The PDK used here is IHP SG13G2 with a modified .lib file: the timing, capacitance and power values were changed, while the .lef, .gds and wire RC files are unchanged. All results below are for the modified .lib, and differ from what the original PDK gives.

[config.mk]
export PLATFORM = ihp-sg13g2
export DESIGN_NAME = uart_rx_top
export DESIGN_NICKNAME = d
export VERILOG_FILES = /design/src/rtl/uart_rx_top.sv
export SDC_FILE = /design/constraint.sdc
export NUM_CORES = 1
export LEC_CHECK = 0
export ABC_CLOCK_PERIOD_IN_PS = 3400
export BUFFER_PORTS_ARGS = -buffer_cell sg13g2_buf_4
export CAP_MARGIN = 20
export CORE_ASPECT_RATIO = 1.4
export CORE_MARGIN = 30
export CORE_UTILIZATION = 49
export DETAILED_ROUTE_END_ITERATION = 10
export LIB_FILES = /design/modified/sg13g2_stdcell_typ_1p20V_25C.lib
export PLACE_DENSITY = 0.73
export SYNTH_ARGS = -nofsm -noshare
export SYNTH_HDL_FRONTEND = slang
export SYNTH_SLANG_ARGS = --single-unit
[constraint.sdc]
create_clock -name clk -period 3.4 [get_ports clk]
set_input_delay 0.17 -clock clk [delete_from_list [all_inputs] [get_ports clk]]
set_output_delay 0.17 -clock clk [all_outputs]
set_load 0.02 [all_outputs]
[src/rtl/uart_rx_top.sv]
// UART receiver: oversampled start detection, 3-sample majority bit decisions,
// LSB-first deserialisation with optional parity and stop-bit checking.
module uart_rx_top #(
    parameter int FRAME_WIDTH    = 8,
    parameter int PRESCALE_WIDTH = 6
) (
    input  logic                      clk,
    input  logic                      reset,
    input  logic                      RX_IN,
    input  logic [PRESCALE_WIDTH-1:0] prescale,
    input  logic                      par_en,
    input  logic                      PAR_TYP,
    output logic [FRAME_WIDTH-1:0]    P_DATA,
    output logic                      data_valid,
    output logic                      par_err,
    output logic                      stp_err,
    output logic                      rx_busy
);
    localparam int BCW = (FRAME_WIDTH > 1) ? $clog2(FRAME_WIDTH) : 1;

    typedef enum logic [2:0] {
        IDLE   = 3'd0,
        START  = 3'd1,
        DATA   = 3'd2,
        PARITY = 3'd3,
        STOP   = 3'd4
    } state_e;

    state_e                    state_q, state_d;
    logic [PRESCALE_WIDTH-1:0] edge_q, edge_d;
    logic [BCW-1:0]            bit_q, bit_d;
    logic [FRAME_WIDTH-1:0]    shift_q, shift_d;
    logic [2:0]                smp_q, smp_d;
    logic                      par_en_q, par_en_d;
    logic                      par_typ_q, par_typ_d;
    logic                      par_flag_q, par_flag_d;
    logic [FRAME_WIDTH-1:0]    pdata_q, pdata_d;
    logic                      dv_q, dv_d;
    logic                      perr_q, perr_d;
    logic                      serr_q, serr_d;
    logic                      busy_q, busy_d;

    logic [PRESCALE_WIDTH-1:0] half_s;
    logic                      last_edge_s;
    logic                      bit_s;

    function automatic logic majority3(input logic [2:0] s);
        return (s[0] & s[1]) | (s[0] & s[2]) | (s[1] & s[2]);
    endfunction

    function automatic logic frame_parity(input logic [FRAME_WIDTH-1:0] d, input logic odd);
        return (^d) ^ odd;
    endfunction

    assign half_s      = prescale >> 1;
    assign last_edge_s = (edge_q == (prescale - PRESCALE_WIDTH'(1)));
    assign bit_s       = majority3(smp_q);

    // Next-state logic: edge counter, majority sampler, frame FSM and strobes.
    always_comb begin
        state_d    = state_q;
        edge_d     = edge_q;
        bit_d      = bit_q;
        shift_d    = shift_q;
        smp_d      = smp_q;
        par_en_d   = par_en_q;
        par_typ_d  = par_typ_q;
        par_flag_d = par_flag_q;
        pdata_d    = pdata_q;
        dv_d       = 1'b0;
        perr_d     = 1'b0;
        serr_d     = 1'b0;

        // Three samples straddle mid-bit; the vote is stable from half+2 onward.
        if (state_q != IDLE) begin
            edge_d = last_edge_s ? {PRESCALE_WIDTH{1'b0}} : (edge_q + PRESCALE_WIDTH'(1));
            if (edge_q == (half_s - PRESCALE_WIDTH'(1))) begin
                smp_d[0] = RX_IN;
            end else if (edge_q == half_s) begin
                smp_d[1] = RX_IN;
            end else if (edge_q == (half_s + PRESCALE_WIDTH'(1))) begin
                smp_d[2] = RX_IN;
            end else begin
                smp_d = smp_q;
            end
        end else begin
            edge_d = {PRESCALE_WIDTH{1'b0}};
        end

        case (state_q)
            IDLE: begin
                if (!RX_IN) begin
                    state_d    = START;
                    edge_d     = PRESCALE_WIDTH'(1);
                    par_en_d   = par_en;
                    par_typ_d  = PAR_TYP;
                    par_flag_d = 1'b0;
                end else begin
                    state_d = IDLE;
                end
            end
            START: begin
                if (last_edge_s) begin
                    if (bit_s) begin
                        state_d = IDLE;
                    end else begin
                        state_d = DATA;
                        bit_d   = {BCW{1'b0}};
                    end
                end else begin
                    state_d = START;
                end
            end
            DATA: begin
                if (last_edge_s) begin
                    shift_d                = shift_q >> 1;
                    shift_d[FRAME_WIDTH-1] = bit_s;
                    bit_d                  = bit_q + BCW'(1);
                    if (bit_q == BCW'(FRAME_WIDTH - 1)) begin
                        state_d = par_en_q ? PARITY : STOP;
                    end else begin
                        state_d = DATA;
                    end
                end else begin
                    state_d = DATA;
                end
            end
            PARITY: begin
                if (last_edge_s) begin
                    par_flag_d = bit_s ^ frame_parity(shift_q, par_typ_q);
                    state_d    = STOP;
                end else begin
                    state_d = PARITY;
                end
            end
            STOP: begin
                if (last_edge_s) begin
                    serr_d  = ~bit_s;
                    perr_d  = par_flag_q;
                    dv_d    = bit_s & ~par_flag_q;
                    state_d = IDLE;
                    if (bit_s & ~par_flag_q) begin
                        pdata_d = shift_q;
                    end else begin
                        pdata_d = pdata_q;
                    end
                end else begin
                    state_d = STOP;
                end
            end
            default: begin
                state_d = IDLE;
            end
        endcase

        busy_d = (state_d != IDLE);
    end

    // State and output registers with synchronous reset.
    always_ff @(posedge clk) begin
        if (reset) begin
            state_q    <= IDLE;
            edge_q     <= {PRESCALE_WIDTH{1'b0}};
            bit_q      <= {BCW{1'b0}};
            shift_q    <= {FRAME_WIDTH{1'b0}};
            smp_q      <= 3'b000;
            par_en_q   <= 1'b0;
            par_typ_q  <= 1'b0;
            par_flag_q <= 1'b0;
            pdata_q    <= {FRAME_WIDTH{1'b0}};
            dv_q       <= 1'b0;
            perr_q     <= 1'b0;
            serr_q     <= 1'b0;
            busy_q     <= 1'b0;
        end else begin
            state_q    <= state_d;
            edge_q     <= edge_d;
            bit_q      <= bit_d;
            shift_q    <= shift_d;
            smp_q      <= smp_d;
            par_en_q   <= par_en_d;
            par_typ_q  <= par_typ_d;
            par_flag_q <= par_flag_d;
            pdata_q    <= pdata_d;
            dv_q       <= dv_d;
            perr_q     <= perr_d;
            serr_q     <= serr_d;
            busy_q     <= busy_d;
        end
    end

    assign P_DATA     = pdata_q;
    assign data_valid = dv_q;
    assign par_err    = perr_q;
    assign stp_err    = serr_q;
    assign rx_busy    = busy_q;

endmodule

[ihp-sg13g2_excerpts/config.mk]
# Excerpt of ihp-sg13g2/config.mk
# A value set with ?= is a default, which the design's own settings replace.
export DONT_USE_CELLS += \
sg13g2_lgcp_1 \
sg13g2_sighold \
sg13g2_slgcp_1 \
sg13g2_dfrbp_2
export IO_PLACER_V ?= Metal2
export IO_PLACER_H ?= Metal3
export CORE_MARGIN ?= 17.5
export PLACE_DENSITY ?= 0.65
export MIN_ROUTING_LAYER    ?= Metal2
export MAX_ROUTING_LAYER    ?= Metal5
[ihp-sg13g2_excerpts/tech.lef]
# Excerpt of ihp-sg13g2/lef/sg13g2_tech.lef
LAYER Metal1
  TYPE ROUTING ;
  DIRECTION HORIZONTAL ;
  PITCH 0.42 ;
  WIDTH 0.16 ;
END Metal1
LAYER Metal2
  TYPE ROUTING ;
  DIRECTION VERTICAL ;
  PITCH 0.48 ;
  WIDTH 0.20 ;
END Metal2
LAYER Metal3
  TYPE ROUTING ;
  DIRECTION HORIZONTAL ;
  PITCH 0.42 ;
  WIDTH 0.20 ;
END Metal3
LAYER Metal4
  TYPE ROUTING ;
  DIRECTION VERTICAL ;
  PITCH 0.48 ;
  WIDTH 0.20 ;
END Metal4
LAYER Metal5
  TYPE ROUTING ;
  DIRECTION HORIZONTAL ;
  PITCH 0.42 ;
  WIDTH 0.20 ;
END Metal5
# Excerpt of ihp-sg13g2/lef/sg13g2_stdcell.lef
SITE CoreSite
  CLASS CORE ;
  SIZE 0.48 BY 3.78 ;
END CoreSite
[ihp-sg13g2_excerpts/setRC.tcl]
# Excerpt of ihp-sg13g2/setRC.tcl
# Resistance in kohm and capacitance in pF, per um of wire. Final timing uses extracted values instead.
set_layer_rc -layer Metal2 -resistance 2.53519E-03 -capacitance 1.69121E-04
set_layer_rc -layer Metal3 -resistance 1.54329E-03 -capacitance 1.82832E-04
set_layer_rc -layer Metal4 -resistance 6.31424E-04 -capacitance 1.66454E-04
set_layer_rc -layer Metal5 -resistance 6.84051E-04 -capacitance 8.57431E-05
set_wire_rc -signal -resistance 2.07259E-03 -capacitance 1.73072E-04
set_wire_rc -clock -resistance 2.48603E-03 -capacitance 1.44812E-04
[ihp-sg13g2_excerpts/modified/cells.lib]
/* modified .lib (not the original values) */
/* An excerpt, not the whole library; the values are the modified ones that the flow read. It holds,
   for a selection of cell families, the type with the most total area after synthesis (run 1). Some
   cells of the worst setup path after synthesis (run 1) are included. Some of that path's arcs have
   their delay table, with only the index points near the path's slews and loads. Of an arc's
   conditions, only those that set its delay on the path are kept. The other tables are samples, cut
   to their first index points. Everything else is left out. */
/* /design/modified/sg13g2_stdcell_typ_1p20V_25C.lib (modified) */
library (sg13g2_stdcell_typ_1p20V_25C) {
  delay_model : table_lookup;
  capacitive_load_unit (1,pf);
  leakage_power_unit : "1pW";
  time_unit : "1ns";
  voltage_unit : "1V";
  input_threshold_pct_fall : 50;
  input_threshold_pct_rise : 50;
  nom_voltage : 1.2;
  output_threshold_pct_fall : 50;
  output_threshold_pct_rise : 50;
  slew_lower_threshold_pct_fall : 20;
  slew_lower_threshold_pct_rise : 20;
  slew_upper_threshold_pct_fall : 80;
  slew_upper_threshold_pct_rise : 80;
  power_lut_template (POWER_7x7ds1) {
    variable_1 : input_transition_time;
    variable_2 : total_output_net_capacitance;
  }
  lu_table_template (TIMING_DELAY_7x7ds1) {
    variable_1 : input_net_transition;
    variable_2 : total_output_net_capacitance;
  }
  power_lut_template (passive_POWER_7x1ds1) {
    variable_1 : input_transition_time;
  }
  cell (sg13g2_a21oi_1) {
    area : 9.072;
    cell_leakage_power : 70.9757;
    pin (Y) {
      direction : "output";
      function : "!((A1*A2)+B1)";
      max_capacitance : 0.3;
    }
    pin (A1) {
      direction : "input";
      capacitance : 0.0022303;
    }
    pin (A2) {
      direction : "input";
      capacitance : 0.00225662;
    }
    pin (B1) {
      direction : "input";
      capacitance : 0.00212993;
    }
  }
  cell (sg13g2_a221oi_1) {
    area : 14.5152;
    pin (Y) {
      direction : "output";
      function : "!((A1*A2)+(B1*B2)+C1)";
      max_capacitance : 0.3;
      timing () {
        related_pin : "C1";
        timing_sense : negative_unate;
        timing_type : combinational;
        when : "(!A1 * !A2 * B1 * !B2)";
        cell_fall (TIMING_DELAY_7x7ds1) {
          index_1 ("0.0186, 0.0966");
          index_2 ("0.001, 0.0234, 0.039");
          values ( \
            "0.0332193, 0.10119, 0.14695", \
            "0.066325, 0.162679, 0.212106" \
          );
        }
      }
    }
    pin (A1) {
      direction : "input";
      capacitance : 0.00219525;
    }
    pin (A2) {
      direction : "input";
      capacitance : 0.00222183;
    }
    pin (B1) {
      direction : "input";
      capacitance : 0.00216415;
    }
    pin (B2) {
      direction : "input";
      capacitance : 0.00223524;
    }
    pin (C1) {
      direction : "input";
      capacitance : 0.00211337;
    }
  }
  cell (sg13g2_and2_1) {
    area : 9.072;
    cell_leakage_power : 83.9421;
    pin (X) {
      direction : "output";
      function : "(A*B)";
      max_capacitance : 0.3;
      timing () {
        related_pin : "A";
        timing_sense : positive_unate;
        timing_type : combinational;
        cell_rise (TIMING_DELAY_7x7ds1) {
          index_1 ("0.0186, 0.0966, 0.174");
          index_2 ("0.001, 0.0234, 0.039");
          values ( \
            "0.0735902, 0.149941, 0.198451", \
            "0.109321, 0.186752, 0.235178", \
            "0.132768, 0.211116, 0.259793" \
          );
        }
      }
    }
    pin (A) {
      direction : "input";
      capacitance : 0.00213575;
    }
    pin (B) {
      direction : "input";
      capacitance : 0.00213034;
    }
  }
  cell (sg13g2_buf_1) {
    area : 7.2576;
    cell_leakage_power : 68.3965;
    pin (X) {
      direction : "output";
      function : "A";
      max_capacitance : 0.3;
    }
    pin (A) {
      direction : "input";
      capacitance : 0.00172018;
    }
  }
  cell (sg13g2_buf_4) {
    area : 14.5152;
    pin (X) {
      direction : "output";
      function : "A";
      max_capacitance : 1.2;
      timing () {
        related_pin : "A";
        timing_sense : positive_unate;
        timing_type : combinational;
        cell_fall (TIMING_DELAY_7x7ds1) {
          index_1 ("0.0186, 0.0966");
          index_2 ("0.001, 0.0936");
          values ( \
            "0.117396, 0.238094", \
            "0.187709, 0.310303" \
          );
        }
      }
    }
    pin (A) {
      direction : "input";
      capacitance : 0.00281363;
    }
  }
  cell (sg13g2_buf_8) {
    area : 23.5872;
    pin (X) {
      direction : "output";
      function : "A";
      max_capacitance : 2.4;
      timing () {
        related_pin : "A";
        timing_sense : positive_unate;
        timing_type : combinational;
        cell_rise (TIMING_DELAY_7x7ds1) {
          index_1 ("0.0186, 0.0966, 0.174");
          index_2 ("0.001, 0.1872");
          values ( \
            "0.105036, 0.241977", \
            "0.176116, 0.315267", \
            "0.222359, 0.365201" \
          );
        }
      }
    }
    pin (A) {
      direction : "input";
      capacitance : 0.00650999;
    }
  }
  cell (sg13g2_dfrbpq_1) {
    area : 48.9888;
    cell_leakage_power : 520.726;
    pin (Q) {
      direction : "output";
      function : "IQ";
      max_capacitance : 0.3;
      timing () {
        related_pin : "CLK";
        timing_sense : non_unate;
        timing_type : rising_edge;
        cell_rise (TIMING_DELAY_7x7ds1) {
          index_1 ("0.0186, 0.0966");
          index_2 ("0.001, 0.0234");
          values ( \
            "0.24072, 0.341196", \
            "0.29858, 0.399941" \
          );
        }
      }
    }
    pin (CLK) {
      direction : "input";
      capacitance : 0.00252041;
      internal_power () {
        rise_power (passive_POWER_7x1ds1) {
          index_1 ("0.0186, 0.0966");
          values ( \
            "0.0149132, 0.0143917" \
          );
        }
      }
    }
    pin (D) {
      direction : "input";
      capacitance : 0.00129185;
    }
    pin (RESET_B) {
      direction : "input";
      capacitance : 0.00462886;
    }
    ff (IQ,IQN) {
      clear : "RESET_B'";
      clocked_on : "CLK";
      next_state : "D";
    }
  }
  cell (sg13g2_inv_1) {
    area : 5.4432;
    cell_leakage_power : 35.9118;
    pin (Y) {
      direction : "output";
      function : "!(A)";
      max_capacitance : 0.3;
      timing () {
        related_pin : "A";
        timing_sense : negative_unate;
        timing_type : combinational;
        cell_rise (TIMING_DELAY_7x7ds1) {
          index_1 ("0.0186, 0.0966");
          index_2 ("0.001, 0.0234, 0.039");
          values ( \
            "0.0217986, 0.0899907, 0.135825", \
            "0.0422234, 0.135022, 0.182683" \
          );
        }
      }
    }
    pin (A) {
      direction : "input";
      capacitance : 0.00223661;
    }
  }
  cell (sg13g2_mux2_1) {
    area : 18.144;
    cell_leakage_power : 189.681;
    pin (X) {
      direction : "output";
      function : "(!S*A0)+(S*A1)";
      max_capacitance : 0.3;
      timing () {
        related_pin : "S";
        timing_sense : negative_unate;
        timing_type : combinational;
        when : "(A0 * !A1)";
        cell_fall (TIMING_DELAY_7x7ds1) {
          index_1 ("0.0186, 0.0966, 0.174");
          index_2 ("0.001, 0.0234");
          values ( \
            "0.152468, 0.225152", \
            "0.189191, 0.261797", \
            "0.212593, 0.285068" \
          );
        }
      }
      internal_power () {
        related_pin : "S";
        rise_power (POWER_7x7ds1) {
          index_1 ("0.0186, 0.0966, 0.174");
          index_2 ("0.001, 0.0234, 0.039");
          values ( \
            "0.00925831, 0.00964652, 0.00967457", \
            "0.00916514, 0.00953366, 0.00959323", \
            "0.00913331, 0.00942962, 0.00949246" \
          );
        }
      }
    }
    pin (A0) {
      direction : "input";
      capacitance : 0.00289177;
    }
    pin (A1) {
      direction : "input";
      capacitance : 0.00299999;
    }
    pin (S) {
      direction : "input";
      capacitance : 0.00525232;
    }
  }
  cell (sg13g2_nand2b_1) {
    area : 9.072;
    cell_leakage_power : 99.0359;
    pin (Y) {
      direction : "output";
      function : "!(!A_N*B)";
      max_capacitance : 0.3;
      timing () {
        related_pin : "A_N";
        timing_sense : positive_unate;
        timing_type : combinational;
        cell_rise (TIMING_DELAY_7x7ds1) {
          index_1 ("0.0186, 0.0966");
          index_2 ("0.001, 0.0234");
          values ( \
            "0.056778, 0.128144", \
            "0.0931308, 0.165119" \
          );
        }
      }
    }
    pin (A_N) {
      direction : "input";
      capacitance : 0.00228702;
    }
    pin (B) {
      direction : "input";
      capacitance : 0.00308588;
    }
  }
  cell (sg13g2_nor2b_1) {
    area : 9.072;
    cell_leakage_power : 126.35;
    pin (Y) {
      direction : "output";
      function : "!(A+!B_N)";
      max_capacitance : 0.3;
      internal_power () {
        related_pin : "B_N";
        rise_power (POWER_7x7ds1) {
          index_1 ("0.0186, 0.0966, 0.174");
          index_2 ("0.001, 0.0234");
          values ( \
            "0.00637413, 0.00661847", \
            "0.00622858, 0.00654134", \
            "0.00617986, 0.00646713" \
          );
        }
      }
    }
    pin (A) {
      direction : "input";
      capacitance : 0.00266037;
    }
    pin (B_N) {
      direction : "input";
      capacitance : 0.002062;
    }
  }
  cell (sg13g2_nor4_2) {
    area : 21.7728;
    pin (Y) {
      direction : "output";
      function : "!(A+B+C+D)";
      max_capacitance : 0.6;
      timing () {
        related_pin : "D";
        timing_sense : negative_unate;
        timing_type : combinational;
        cell_rise (TIMING_DELAY_7x7ds1) {
          index_1 ("0.0186, 0.0966, 0.174");
          index_2 ("0.001, 0.0468");
          values ( \
            "0.0666245, 0.363708", \
            "0.0925948, 0.391118", \
            "0.111719, 0.420335" \
          );
        }
      }
    }
    pin (A) {
      direction : "input";
      capacitance : 0.00524058;
    }
    pin (B) {
      direction : "input";
      capacitance : 0.00520262;
    }
    pin (C) {
      direction : "input";
      capacitance : 0.00516157;
    }
    pin (D) {
      direction : "input";
      capacitance : 0.00503591;
    }
  }
  cell (sg13g2_o21ai_1) {
    area : 9.072;
    cell_leakage_power : 97.5128;
    pin (Y) {
      direction : "output";
      function : "!((A1+A2)*B1)";
      max_capacitance : 0.3;
      timing () {
        related_pin : "A1";
        timing_sense : negative_unate;
        timing_type : combinational;
        cell_rise (TIMING_DELAY_7x7ds1) {
          index_1 ("0.0186, 0.0966, 0.174");
          index_2 ("0.001, 0.0234, 0.039");
          values ( \
            "0.0955833, 0.319787, 0.473307", \
            "0.136348, 0.366126, 0.520051", \
            "0.162854, 0.405784, 0.560273" \
          );
        }
      }
    }
    pin (A1) {
      direction : "input";
      capacitance : 0.00300068;
    }
    pin (A2) {
      direction : "input";
      capacitance : 0.00297313;
    }
    pin (B1) {
      direction : "input";
      capacitance : 0.00285657;
    }
  }
  cell (sg13g2_or3_1) {
    area : 12.7008;
    cell_leakage_power : 76.8115;
    pin (X) {
      direction : "output";
      function : "(A+B+C)";
      max_capacitance : 0.3;
    }
    pin (A) {
      direction : "input";
      capacitance : 0.00246452;
    }
    pin (B) {
      direction : "input";
      capacitance : 0.00240125;
    }
    pin (C) {
      direction : "input";
      capacitance : 0.00228293;
    }
  }
  cell (sg13g2_or4_1) {
    area : 14.5152;
    pin (X) {
      direction : "output";
      function : "(A+B+C+D)";
      max_capacitance : 0.3;
      timing () {
        related_pin : "C";
        timing_sense : positive_unate;
        timing_type : combinational;
        cell_fall (TIMING_DELAY_7x7ds1) {
          index_1 ("0.0186, 0.0966");
          index_2 ("0.001, 0.0234");
          values ( \
            "0.309203, 0.470351", \
            "0.356869, 0.519206" \
          );
        }
      }
    }
    pin (A) {
      direction : "input";
      capacitance : 0.00245846;
    }
    pin (B) {
      direction : "input";
      capacitance : 0.00237229;
    }
    pin (C) {
      direction : "input";
      capacitance : 0.00234117;
    }
    pin (D) {
      direction : "input";
      capacitance : 0.00226318;
    }
  }
  cell (sg13g2_tiehi) {
    area : 7.2576;
    cell_leakage_power : 54.0015;
    pin (L_HI) {
      direction : "output";
      function : "1";
    }
  }
  cell (sg13g2_xnor2_1) {
    area : 14.5152;
    cell_leakage_power : 116.86;
    pin (Y) {
      direction : "output";
      function : "!(A^B)";
      max_capacitance : 0.3;
      timing () {
        related_pin : "A";
        timing_sense : non_unate;
        timing_type : combinational;
        cell_rise (TIMING_DELAY_7x7ds1) {
          index_1 ("0.0186, 0.0966, 0.174");
          index_2 ("0.001, 0.0234, 0.039");
          values ( \
            "0.0571159, 0.195736, 0.290164", \
            "0.0860347, 0.229512, 0.324323", \
            "0.104, 0.258685, 0.354315" \
          );
        }
      }
    }
    pin (A) {
      direction : "input";
      capacitance : 0.00410391;
    }
    pin (B) {
      direction : "input";
      capacitance : 0.00371447;
    }
  }
}
Results with the modified .lib:
# The excerpt's cells in the synthesized netlist (run 1)
[synth_cell_usage]
columns = ["cell", "count", "total_area_um2"]
rows = [
  ["dfrbpq_1", 38, 1861.6],
  ["mux2_1", 18, 326.6],
  ["nor2b_1", 30, 272.2],
  ["a21oi_1", 24, 217.7],
  ["xnor2_1", 12, 174.2],
  ["nand2b_1", 17, 154.2],
  ["and2_1", 11, 99.8],
  ["buf_1", 11, 79.8],
  ["buf_8", 3, 70.8],
  ["nor4_2", 3, 65.3],
  ["o21ai_1", 7, 63.5],
  ["a221oi_1", 3, 43.5],
  ["buf_4", 3, 43.5],
  ["inv_1", 7, 38.1],
  ["or3_1", 2, 25.4],
  ["or4_1", 1, 14.5],
  ["tiehi", 1, 7.3],
  ["types not in the excerpt (13)", 87, 832.7],
  ["total", 278, 4390.7],
]

# Slew, load and delay along the worst setup path after synthesis (run 1)
# Ideal clock, no wire load.
[synth_launch]
kind = "input to register"
input_arrival_ns = 0.1700
[synth_path_arcs]
columns = ["cell", "arc", "edge_in_out", "in_slew_ns", "load_pF", "arc_delay_ns"]
rows = [
  ["buf_4", "A to X", "fall to fall", 0.0000, 0.0294, 0.1375],
  ["or4_1", "C to X", "fall to fall", 0.0687, 0.0049, 0.3678],
  ["nor4_2", "D to Y", "fall to rise", 0.0894, 0.0022, 0.0978],
  ["a221oi_1", "C1 to Y", "rise to fall", 0.0944, 0.0027, 0.0726],
  ["buf_4", "A to X", "fall to fall", 0.0965, 0.0160, 0.2075],
  ["or3_1", "A to X", "fall to fall", 0.0561, 0.0027, 0.2820],
  ["buf_4", "A to X", "fall to fall", 0.0658, 0.0236, 0.1897],
  ["nor4_2", "B to Y", "fall to rise", 0.0644, 0.0066, 0.1660],
  ["buf_8", "A to X", "rise to rise", 0.1339, 0.0424, 0.2298],
  ["mux2_1", "S to X", "rise to fall", 0.0738, 0.0013, 0.1794],
]
[synth_path_end]
arrival_ns = 2.1001
required_ns = 3.2107
slack_ns = 1.1106

Results with the modified .lib:
==> run summary, run 1 <==
Outcome: finished clean
Final slew viol count: 0
DP HPWL: 5820 µm
NumNets Final: 357
CTS Buffer Depth: 2
Final Hold Fails: 0
Most frequent cell after synthesis: dfrbpq_1
Actual slew at the worst max-slew pin: 518 ps
Mapped cell area: 4390 µm²
Largest net degree at the start of global routing: 9
Vias per cell: 5.72
Placement Rows: 29
CP max FO: 8
Ranking of synthesized cells by area: dfrbpq_1 42%, mux2_1 7.4%, nor2b_1 6.2%
Initial antenna violation count: 0
Worst-path clk slew: 80 ps
Gpl congestion: 0.500
Setup TNS: 0 ps
Power per cell area: 223 nW/µm²
Synth Warn #: 1
Layout fillers: 507
Final setup viols: 0
Routed wire length: 7160 µm
Max-fanout violation count: 0
Area leader, netlist: dfrbpq_1
Vias in the first global route: 1977
Worst setup skew after layout: 4.38 ps
Pre-antenna DRT Iters: 4
Die height: 172 µm
Period utilisation layout: 79.9%
Post-synth cell types: 30
Fin crit period: 2720 ps
Ant diodes: 0
Worst skew pair latency: 440 ps
Max Freq: 368 MHz
Synth-to-Final Area Change: 15.5%
Wire length per cell: 20.7 µm
Hold Crit Class: in -> reg
Final ANT Viol Nets: 0
Synth Instances: 278
Crit path arrival time: 2980 ps
Routed vias: 1980
Commonest cells post-synth: 38 x dfrbpq_1, 30 x nor2b_1, 24 x a21oi_1
Max_slew headroom: 79.3%
CTS Root Buffer Type: buf_4
PortBufs: 22
Die footprint: 24100 µm²
Core area: 8730 µm²
Startpoint types: register
Final total power: 0.00113 W
Seq/Total Area, Yosys: 42.4%
CTS tree: built
DRC viols: 0
First-pass GRT wire length: 11900 µm
Worst vdd ir: 0.00129 V
Fraction of synthesized cell area taken by the top area cell type: 42.4%
Number of DRC markers in iteration 0: 116
WP data required: 3660 ps
H-tree depth: 3
Register bit total from synthesis: 38
Syn_area_per_cell: 15.8 µm²
IO Count: 23
Die X: 140 µm
Share of post-route cells with drive strength above 1: 10.4%
Grt ovf: 0
RSZ-0062 raised after global routing: no
GRT Util Overall: 4.36%
Total leakage power: 221 nW
Setup CP Type: reg -> reg
Final core utilization: 58.1%
Starting Density: 50.3%
Worst Setup End Kind: register
Ys flop type: dfrbpq_1
N_taps: 0
Number of clock sinks: 38
Total CTS buffers: 9
Maxcap violations: 0
path summary, 6_finish.rpt:
kind	slack [ps]	startpoint	cells after the start	endpoint
max	680	edge_q[1]	7	P_DATA[6]
min	90	RX_IN	3	smp_q[1]
max reg2reg	680	edge_q[1]	7	P_DATA[6]
min reg2reg	470	par_typ_q	2	par_typ_q
report_power, final:
group           total, W  internal (W)  switching (W)
Combinational  0.0000728     0.0000373      0.0000354
Clock           0.000241      0.000154      0.0000870
Sequential      0.000818      0.000815     0.00000320
Total            0.00113       0.00101       0.000126
placed cells by master (no fill, tap or decap):
cell	Yosys	layout
and4_1	2	2
nor2b_1	30	30
buf_4	3	33
or3_1	2	2
nor4_1	12	12
nand3b_1	4	4
xnor2_1	12	12
mux2_1	18	18
a21o_1	2	2
nand4_1	3	3
o21ai_1	7	7
buf_1	11	16
a22oi_1	4	4
inv_1	7	7
and2_1	11	11
nand3_1	4	4
nor3_1	9	9
nand2_1	17	17
xor2_1	7	7
nor4_2	3	3
a21oi_1	24	24
nand2b_1	17	17
or2_1	2	2
dfrbpq_1	38	38
or4_1	1	1
nor2_1	17	17
tiehi	1	38
dlygate4sd3_1	0	3
a221oi_1	3	3
sequential cells by signal, indices dropped and copies added, names as in the netlist:
name / cells
P_DATA: 8
shift_q: 8
edge_q: 6
bit_q: 3
smp_q: 3
state_q: 3
data_valid: 1
par_en_q: 1
par_err: 1
par_flag_q: 1
par_typ_q: 1
rx_busy: 1
stp_err: 1
routing by layer:
layer   track usage [%]  wire [µm]  up-vias
Metal2             11.5       4000      867
Metal1                -          -     1072
Metal4                0        184        0
Metal3             6.56       2980       41
Metal5                0          0        -
critical path, stage by stage (launching register included):
cell,delay (ps)
dfrbpq_1,360
buf_1,330
nand3b_1,140
o21ai_1,80
a221oi_1,250
or3_1,560
nor4_2,520
mux2_1,290
per-stage QoR:
step | hold slack, ps | instance area [µm²] | cells | setup WS (ps)
5_1_grt | 49.2 | 5070 | 346 | 468
4_1_cts | 67.3 | 5070 | 346 | 691
3_3_place_gp | 428 | 4860 | 332 | 808
2_1_floorplan | 314 | 4660 | 315 | 1110
6_report | 90.0 | 5070 | 346 | 684
3_5_place_dp | 433 | 4860 | 332 | 665
area by class of cell:
cell class | count | area [µm²] | area share, %
Multi-Input combinational cell | 211 | 2250 | 44.4
Sequential cell | 38 | 1860 | 36.7
Timing Repair Buffer | 41 | 484 | 9.55
Tie cell | 38 | 276 | 5.44
Clock buffer | 11 | 160 | 3.15
Inverter | 7 | 38.1 | 0.751
what timing repair did:
item / in CTS / in global routing
setup endpoints to repair: 0 / 0
gates resized for setup: 0 / 0
setup buffers: 0 / 0
hold buffers: 3 / 0
endpoints found under the hold margin: 3 / 0
kinds of logic (layout without fill, tap and decap cells):
family / count (synthesis) / count (layout) / share of synthesized area [%]
AO/OA/AOI/OAI: 40 / 40 / 8.96
XOR/XNOR: 19 / 19 / 6.28
buffers and inverters: 28 / 59 / 6.12
flip-flops: 38 / 38 / 42.4
multiplexers: 18 / 18 / 7.44
other: 1 / 38 / 0.165
AND/OR/NAND/NOR: 134 / 134 / 28.6
(Power assumes the default switching activity.)
==> run 2, diff against run 1 <==
--- a/config.mk
+++ b/config.mk
@@ -5,7 +5,8 @@
 export SDC_FILE = /design/constraint.sdc
 export NUM_CORES = 1
 export LEC_CHECK = 0
-export ABC_CLOCK_PERIOD_IN_PS = 3400
+export ABC_AREA = 1
+export ABC_CLOCK_PERIOD_IN_PS = 2550
 export BUFFER_PORTS_ARGS = -buffer_cell sg13g2_buf_4
 export CAP_MARGIN = 20
 export CORE_ASPECT_RATIO = 1.4
==> constraint.sdc (replaced) <==
create_clock -name clk -period 2.55 [get_ports clk]
set_input_delay 0.1275 -clock clk [delete_from_list [all_inputs] [get_ports clk]]
set_output_delay 0.1275 -clock clk [all_outputs]
set_load 0.02 [all_outputs]
Results with the modified .lib:
==> run summary, run 2 <==
Ranking of synthesized cells by area: dfrbpq_1 46%, xnor2_1 9.0%, nor2_1 8.3% (was dfrbpq_1 42%, mux2_1 7.4%, nor2b_1 6.2%)
Routed vias: 1831 (was 1980)
DRC viols: 0 (unchanged)
Psw: 0.000182 W (was 0.000126 W)
Final ANT Viol Nets: 0 (unchanged)
Die X: 137 µm (was 140 µm)
Worst vdd ir: 0.00179 V (was 0.00129 V)
Maxcap violations: 0 (unchanged)
Mapped cell area: 4020 µm² (was 4390 µm²)
Post-synthesis compound-gate area fraction: 8.57% (was 8.96%)
Commonest cells post-synth: 46 x nor2_1, 41 x inv_1, 38 x dfrbpq_1 (was 38 x dfrbpq_1, 30 x nor2b_1, 24 x a21oi_1)
Syn_area_per_cell: 14.3 µm² (was 15.8 µm²)
Int Pwr: 0.00135 W (was 0.00101 W)
Metal3 WL: 2460 µm (was 2980 µm)
WL Metal4: 369 µm (was 184 µm)
Outcome: finished clean (unchanged)
CTS Root Buffer Type: buf_4 (unchanged)
Slowest stage delay, CP: 700 ps (was 560 ps)
Vias in the first global route: 1728 (was 1977)
Placement Rows: 28 (was 29)
Hold path depth: 4 (was 3)
Power per cell area: 314 nW/µm² (was 223 nW/µm²)
Share of post-route cells with drive strength above 1: 14.2% (was 10.4%)
CTS tree: built (unchanged)
First-pass GRT wire length: 10600 µm (was 11900 µm)
Grt ovf: 0 (unchanged)
Setup TNS: 0 ps (unchanged)
RSZ-0062 raised after global routing: no (unchanged)
Hold wc startpoint: prescale[2] (was RX_IN)
Most frequent cell after synthesis: nor2_1 (was dfrbpq_1)
IO Count: 23 (unchanged)
Final Hold Fails: 0 (unchanged)
N_taps: 0 (unchanged)
Max-fanout violation count: 0 (unchanged)
Worst-path clk slew: 90 ps (was 80 ps)
Synth Warn #: 1 (unchanged)
Post-synthesis mux area share: 0% (was 7.44%)
FF-to-FF Start: edge_q[4] (was edge_q[1])
Most common cell after layout, fill and taps aside: nor2_1
Hold Crit Class: in -> reg (unchanged)
GRT Util Overall: 4.27% (was 4.36%)
Fin crit period: 2130 ps (was 2720 ps)
Core area: 8080 µm² (was 8730 µm²)
R2r setup slk: 420 ps (was 680 ps)
Max Used Layer: Metal4 (unchanged)
Pre-antenna DRT Iters: 4 (unchanged)
DP Area: 4620 µm² (was 4860 µm²)
Final core utilization: 60.2% (was 58.1%)
Sequential Power Share: 71.6% (was 72.2%)
WP data required: 2820 ps (was 3660 ps)
Area leader, netlist: dfrbpq_1 (unchanged)
Crit path arrival time: 2400 ps (was 2980 ps)
Die footprint: 22800 µm² (was 24100 µm²)
Final slew viol count: 0 (unchanged)
Initial antenna violation count: 0 (unchanged)
Synth-to-Final Area Change: 21.0% (was 15.5%)
Worst setup skew after layout: 12.5 ps (was 4.38 ps)
Seq/Total Area, Yosys: 46.3% (was 42.4%)
Hold Buf Count CTS: 5 (was 3)
H-tree depth: 3 (unchanged)
WL Metal2: 3840 µm (was 4000 µm)
Post-synth cell types: 23 (was 30)
Largest net degree at the start of global routing: 9 (unchanged)
Vias per cell: 5.10 (was 5.72)
NumNets Final: 370 (was 357)
Total leakage power: 197 nW (was 221 nW)
PortBufs: 22 (unchanged)
DP HPWL: 5430 µm (was 5820 µm)
Actual slew at the worst max-slew pin: 467 ps (was 518 ps)
Comb pwr share: 6.4% (about the same)
Post-route cell area: 4870 µm² (was 5070 µm²)
Routed wire length: 6670 µm (was 7160 µm)
Worst Setup End Kind: register (unchanged)
Worst skew pair latency: 460 ps (was 440 ps)
Worst path cell trace: inv_1 -> o21ai_1 -> nor2_1 -> a21oi_1 -> nor4_1 -> nand2b_1 -> nor2_1 -> a21oi_1 -> nor2_1 -> dlygate4sd3_1 (was buf_1 -> nand3b_1 -> o21ai_1 -> a221oi_1 -> or3_1 -> nor4_2 -> mux2_1)
R2R Path End: smp_q[0] (was P_DATA[6])
Synth Instances: 282 (was 278)
Setup CP Type: reg -> reg (unchanged)
Number of clock sinks: 38 (unchanged)
Post-CTS sizing: 0 (unchanged)
Fraction of synthesized cell area taken by the top area cell type: 46.3% (was 42.4%)
Number of DRC markers in iteration 0: 134 (was 116)
Final setup viols: 0 (unchanged)
Min setup slack post-route: 420 ps (was 684 ps)
Reg2reg path depth: 10 (was 7)
Total CTS buffers: 9 (unchanged)
Switching share of power: 11.9% (was 11.1%)
CP most frequent cell: nor2_1
Ys flop type: dfrbpq_1 (unchanged)
Gpl congestion: 0.489 (was 0.500)
Final total power: 0.00153 W (was 0.00113 W)
Largest family of logic cells by synthesized area: simple AND/OR/NAND/NOR gates (unchanged)
Max Freq: 470 MHz (was 368 MHz)
Startpoint types: register (unchanged)
Most frequent cells in the layout: 46 x nor2_1, 41 x inv_1, 38 x dfrbpq_1, 38 x tiehi, 34 x nand2_1 (was 38 x dfrbpq_1, 38 x tiehi, 33 x buf_4)
CP max FO: 4 (was 8)
Post-synthesis simple-gate area fraction: 27.8% (was 28.6%)
Die height: 167 µm (was 172 µm)
Ant diodes: 0 (unchanged)
Slowest cell on the critical path: dlygate4sd3_1 (was or3_1)
Max_slew headroom: 81.4% (was 79.3%)
Starting Density: 49.8% (was 50.3%)
Setup Fix Bufs, Post-CTS: 0 (unchanged)
Clock network fraction of design power: 21.9% (was 21.3%)
Xor/xnor share of the synthesized area: 10.8% (was 6.28%)
Register bit total from synthesis: 38 (unchanged)
WHS Endpoint: smp_q[1] (unchanged)
Dpl ws: 672 ps (was 665 ps)
Period utilisation layout: 83.5% (was 79.9%)
CTS Buffer Depth: 2 (unchanged)
Wire length per cell: 18.6 µm (was 20.7 µm)
## run 2: cell count changes after synthesis, moves of 11 or more
cell	previous run	this run
nand2_1	17	34
inv_1	7	41
nor2_1	17	46
nor4_1	12	1
nor2b_1	30	2
nand2b_1	17	3
mux2_1	18	0
xnor2_1	12	25
## run 2: worst max path at each step
stage / slack (ps) / to / start
2_1_floorplan: 1150 / shift_q[0] / edge_q[1]
3_3_place_gp: 720 / P_DATA[7] / prescale[1]
3_5_place_dp: 670 / P_DATA[5] / prescale[1]
4_1_cts: 430 / smp_q[0] / edge_q[4]
5_1_grt: 160 / smp_q[0] / edge_q[4]
6_report: 420 / smp_q[0] / edge_q[4]
## run 2: power by group through the flow
stage	sequential [W]	clock [W]	combinational [W]
2_1_floorplan	0.00112	0	0.0000639
6_report	0.00110	0.000335	0.0000983
3_5_place_dp	0.00112	0	0.0000930
4_1_cts	0.00109	0.000346	0.0000981
5_1_grt	0.00109	0.000365	0.000110
3_3_place_gp	0.00112	0	0.0000921
## run 2: cell type report
cell class | instances | area [µm²]
fillers | 464 | 3210
flip-flops and latches | 38 | 1860
multi-input cells | 198 | 1900
clock buffers | 11 | 160
tie cells | 38 | 276
repair buffers | 32 | 437
inverters | 42 | 234
## run 2: critical path, delay by kind of cell (launching register included)
kind,cells,cell delay (ps)
buffers and inverters,2,820
AND/OR/NAND/NOR,5,490
AO/OA/AOI/OAI,3,270
flip-flops,1,360
## run 2: cell families (layout without fill, tap and decap cells)
kind of cell / after synthesis / count (layout)
AOI/OAI and AO/OA: 38 / 38
xor gates and xnor gates: 30 / 30
buffers and inverters: 45 / 85
DFF: 38 / 38
other: 1 / 38
and+or+nand+nor: 130 / 130
## run 2: per-layer routing
layer	vias up	GRT usage [%]
Metal5	-	0
Metal4	0	0
Metal3	52	5.57
Metal2	739	12.2
Metal1	1040	-
## run 2: through the flow
step / hold WS, ps / cells
2_1_floorplan: 205 / 319
3_3_place_gp: 384 / 343
3_5_place_dp: 396 / 343
4_1_cts: 73.6 / 359
5_1_grt: 83.3 / 359
6_report: 95.0 / 359
==> run 3, diff against run 2 <==
--- a/config.mk
+++ b/config.mk
@@ -6,7 +6,7 @@
 export NUM_CORES = 1
 export LEC_CHECK = 0
 export ABC_AREA = 1
-export ABC_CLOCK_PERIOD_IN_PS = 2550
+export ABC_CLOCK_PERIOD_IN_PS = 1800
 export BUFFER_PORTS_ARGS = -buffer_cell sg13g2_buf_4
 export CAP_MARGIN = 20
 export CORE_ASPECT_RATIO = 1.4
@@ -14,7 +14,7 @@
 export CORE_UTILIZATION = 49
 export DETAILED_ROUTE_END_ITERATION = 10
 export LIB_FILES = /design/modified/sg13g2_stdcell_typ_1p20V_25C.lib
-export PLACE_DENSITY = 0.73
+export PLACE_DENSITY = 0.76
 export SYNTH_ARGS = -nofsm -noshare
 export SYNTH_HDL_FRONTEND = slang
 export SYNTH_SLANG_ARGS = --single-unit
==> constraint.sdc (replaced) <==
create_clock -name clk -period 1.8 [get_ports clk]
set_input_delay 0.09 -clock clk [delete_from_list [all_inputs] [get_ports clk]]
set_output_delay 0.09 -clock clk [all_outputs]
set_load 0.02 [all_outputs]
Results with the modified .lib:
==> run summary, run 3 (synthesized netlist as in run 2, its figures left out) <==
Crit path arrival time: 1970 ps (was 2400 ps)
Vias per cell: 5.14 (was 5.10)
Die footprint: 22800 µm² (unchanged)
Worst Setup End Kind: register (unchanged)
DP HPWL: 5430 µm (about the same)
Reg2reg path depth: 9 (was 10)
Max Freq: 592 MHz (was 470 MHz)
Starting Density: 49.8% (unchanged)
Layout fillers: 464 (unchanged)
Slowest cell on the critical path: dfrbpq_1 (was dlygate4sd3_1)
Final slew viol count: 0 (unchanged)
Final Non-Filler Cells: 372 (was 359)
Crit path max-delay family: simple AND/OR/NAND/NOR gates (was buffers and inverters)
Number of clock sinks: 38 (unchanged)
Buf/Inv on CP: 1 (was 2)
Final Hold Fails: 0 (unchanged)
Slowest stage delay, CP: 350 ps (was 700 ps)
Worst path cell trace: xor2_1 -> xnor2_1 -> nor2b_2 -> nand2_2 -> nor2_2 -> nand2_2 -> buf_8 -> nor2_1 -> nor3_2 (was inv_1 -> o21ai_1 -> nor2_1 -> a21oi_1 -> nor4_1 -> nand2b_1 -> nor2_1 -> a21oi_1 -> nor2_1 -> dlygate4sd3_1)
Power per cell area: 437 nW/µm² (was 314 nW/µm²)
Maxcap violations: 0 (unchanged)
Worst skew pair latency: 470 ps (was 460 ps)
Worst-path clk slew: 80 ps (was 90 ps)
Hold Crit Class: in -> reg (unchanged)
Placed cells: 346 (was 343)
Final ANT Viol Nets: 0 (unchanged)
Grt ovf: 0 (unchanged)
Dpl ws: 37.9 ps (was 672 ps)
H-tree depth: 3 (unchanged)
Wire length per cell: 18.6 µm (about the same)
IO Count: 23 (unchanged)
Period utilisation layout: 93.9% (was 83.5%)
Die X: 137 µm (unchanged)
Die height: 167 µm (unchanged)
DRC viols: 0 (unchanged)
NumNets Final: 383 (was 370)
Routed vias: 1911 (was 1831)
WL Metal4: 185 µm (was 369 µm)
Worst vdd ir: 0.00498 V (was 0.00179 V)
Core area: 8080 µm² (unchanged)
PortBufs: 22 (unchanged)
Total leakage power: 190 nW (was 197 nW)
Max-fanout violation count: 0 (unchanged)
Fin crit period: 1690 ps (was 2130 ps)
Min setup slack post-route: 110 ps (was 420 ps)
Most common cell after layout, fill and taps aside: nor2_1 (unchanged)
Gpl congestion: 0.488 (was 0.489)
Placement Rows: 28 (unchanged)
Worst setup skew after layout: 15.2 ps (was 12.5 ps)
Metal3 WL: 2490 µm (was 2460 µm)
CTS Buffer Depth: 2 (unchanged)
Total CTS buffers: 9 (unchanged)
CP max FO: 7 (was 4)
GRT Util Overall: 4.23% (was 4.27%)
Initial antenna violation count: 0 (unchanged)
Share of post-route cells with drive strength above 1: 14.0% (was 14.2%)
Routed wire length: 6930 µm (was 6670 µm)
Startpoint types: register (unchanged)
Most frequent cells in the layout: 46 x nor2_1, 41 x inv_1, 38 x dfrbpq_1, 38 x tiehi, 34 x nand2_1 (unchanged)
Vias in the first global route: 1818 (was 1728)
Max_slew headroom: 85.8% (was 81.4%)
Hold path depth: 4 (unchanged)
Outcome: finished clean (unchanged)
Largest net degree at the start of global routing: 9 (unchanged)
CTS Root Buffer Type: buf_4 (unchanged)
Worst path depth: 9 (was 10)
Setup CP Type: reg -> reg (unchanged)
WP data required: 2080 ps (was 2820 ps)
Actual slew at the worst max-slew pin: 357 ps (was 467 ps)
N_taps: 0 (unchanged)
Pre-antenna DRT Iters: 4 (unchanged)
Ant diodes: 0 (unchanged)
Hold slack: 38.7 ps (was 95.0 ps)
Final setup viols: 0 (unchanged)
CP most frequent cell: nand2_2 (was nor2_1)
Number of DRC markers in iteration 0: 71 (was 134)
Synth-to-Final Area Change: 23.5% (was 21.0%)
WL Metal2: 4250 µm (was 3840 µm)
CTS tree: built (unchanged)
First-pass GRT wire length: 10500 µm (was 10600 µm)
[run 3: repair_timing]
action	CTS	global route
setup endpoints to repair	0	4
resized for setup	0	2
setup buffers	0	11
hold buffers	4	0
endpoints found under the hold margin	9	0
[run 3: routing by layer]
layer	vias to the layer above	global-route usage [%]	share of wire (%)
Metal1	1072	-	-
Metal2	801	11.8	61
Metal3	38	5.63	36
Metal4	0	0.119	2.7
Metal5	-	0	0
[run 3: cell type report]
| type | instances | area, µm² | share of cell area (%) |
|---|---|---|---|
| repair buffers | 45 | 539 | 10.8 |
| clock buffers | 11 | 160 | 3.21 |
| tie cells | 38 | 276 | 5.55 |
| inverters | 42 | 234 | 4.71 |
| flip-flops and latches | 38 | 1860 | 37.5 |
| multi-input cells | 198 | 1900 | 38.2 |
[run 3: power by group]
group,switching (W),internal [W]
clock network,0.000181,0.000292
registers,0.00000507,0.00155
logic,0.0000720,0.0000729
total,0.000258,0.00191
[run 3: stage by stage]
| stage | total power, W | setup TNS (ps) | instance area, µm² | utilization, % |
|---|---|---|---|---|
| after CTS | 0.00218 | 0 | 4870 | 60.3 |
| after global routing | 0.00222 | -34.0 | 4970 | 61.5 |
| final | 0.00217 | 0 | 4970 | 61.5 |
| after global placement | 0.00172 | 0 | 4650 | 57.5 |
| after detailed placement | 0.00172 | 0 | 4650 | 57.5 |
| after floorplan | 0.00168 | 0 | 4290 | - |
[run 3: final timing paths]
| path | slack (ps) | endpoint | from |
|---|---|---|---|
| max reg2reg | 110 | P_DATA[4] | edge_q[5] |
| min reg2reg | 460 | P_DATA[3] | P_DATA[3] |
| max | 110 | P_DATA[4] | edge_q[5] |
| min | 40 | smp_q[1] | prescale[2] |
[run 3: worst reg2reg max path, stage delays in order, from the launching register on]
cell,delay (ps)
dfrbpq_1,350
xor2_1,160
xnor2_1,130
nor2b_2,150
nand2_2,110
nor2_2,100
nand2_2,140
buf_8,210
nor2_1,90
nor3_2,60
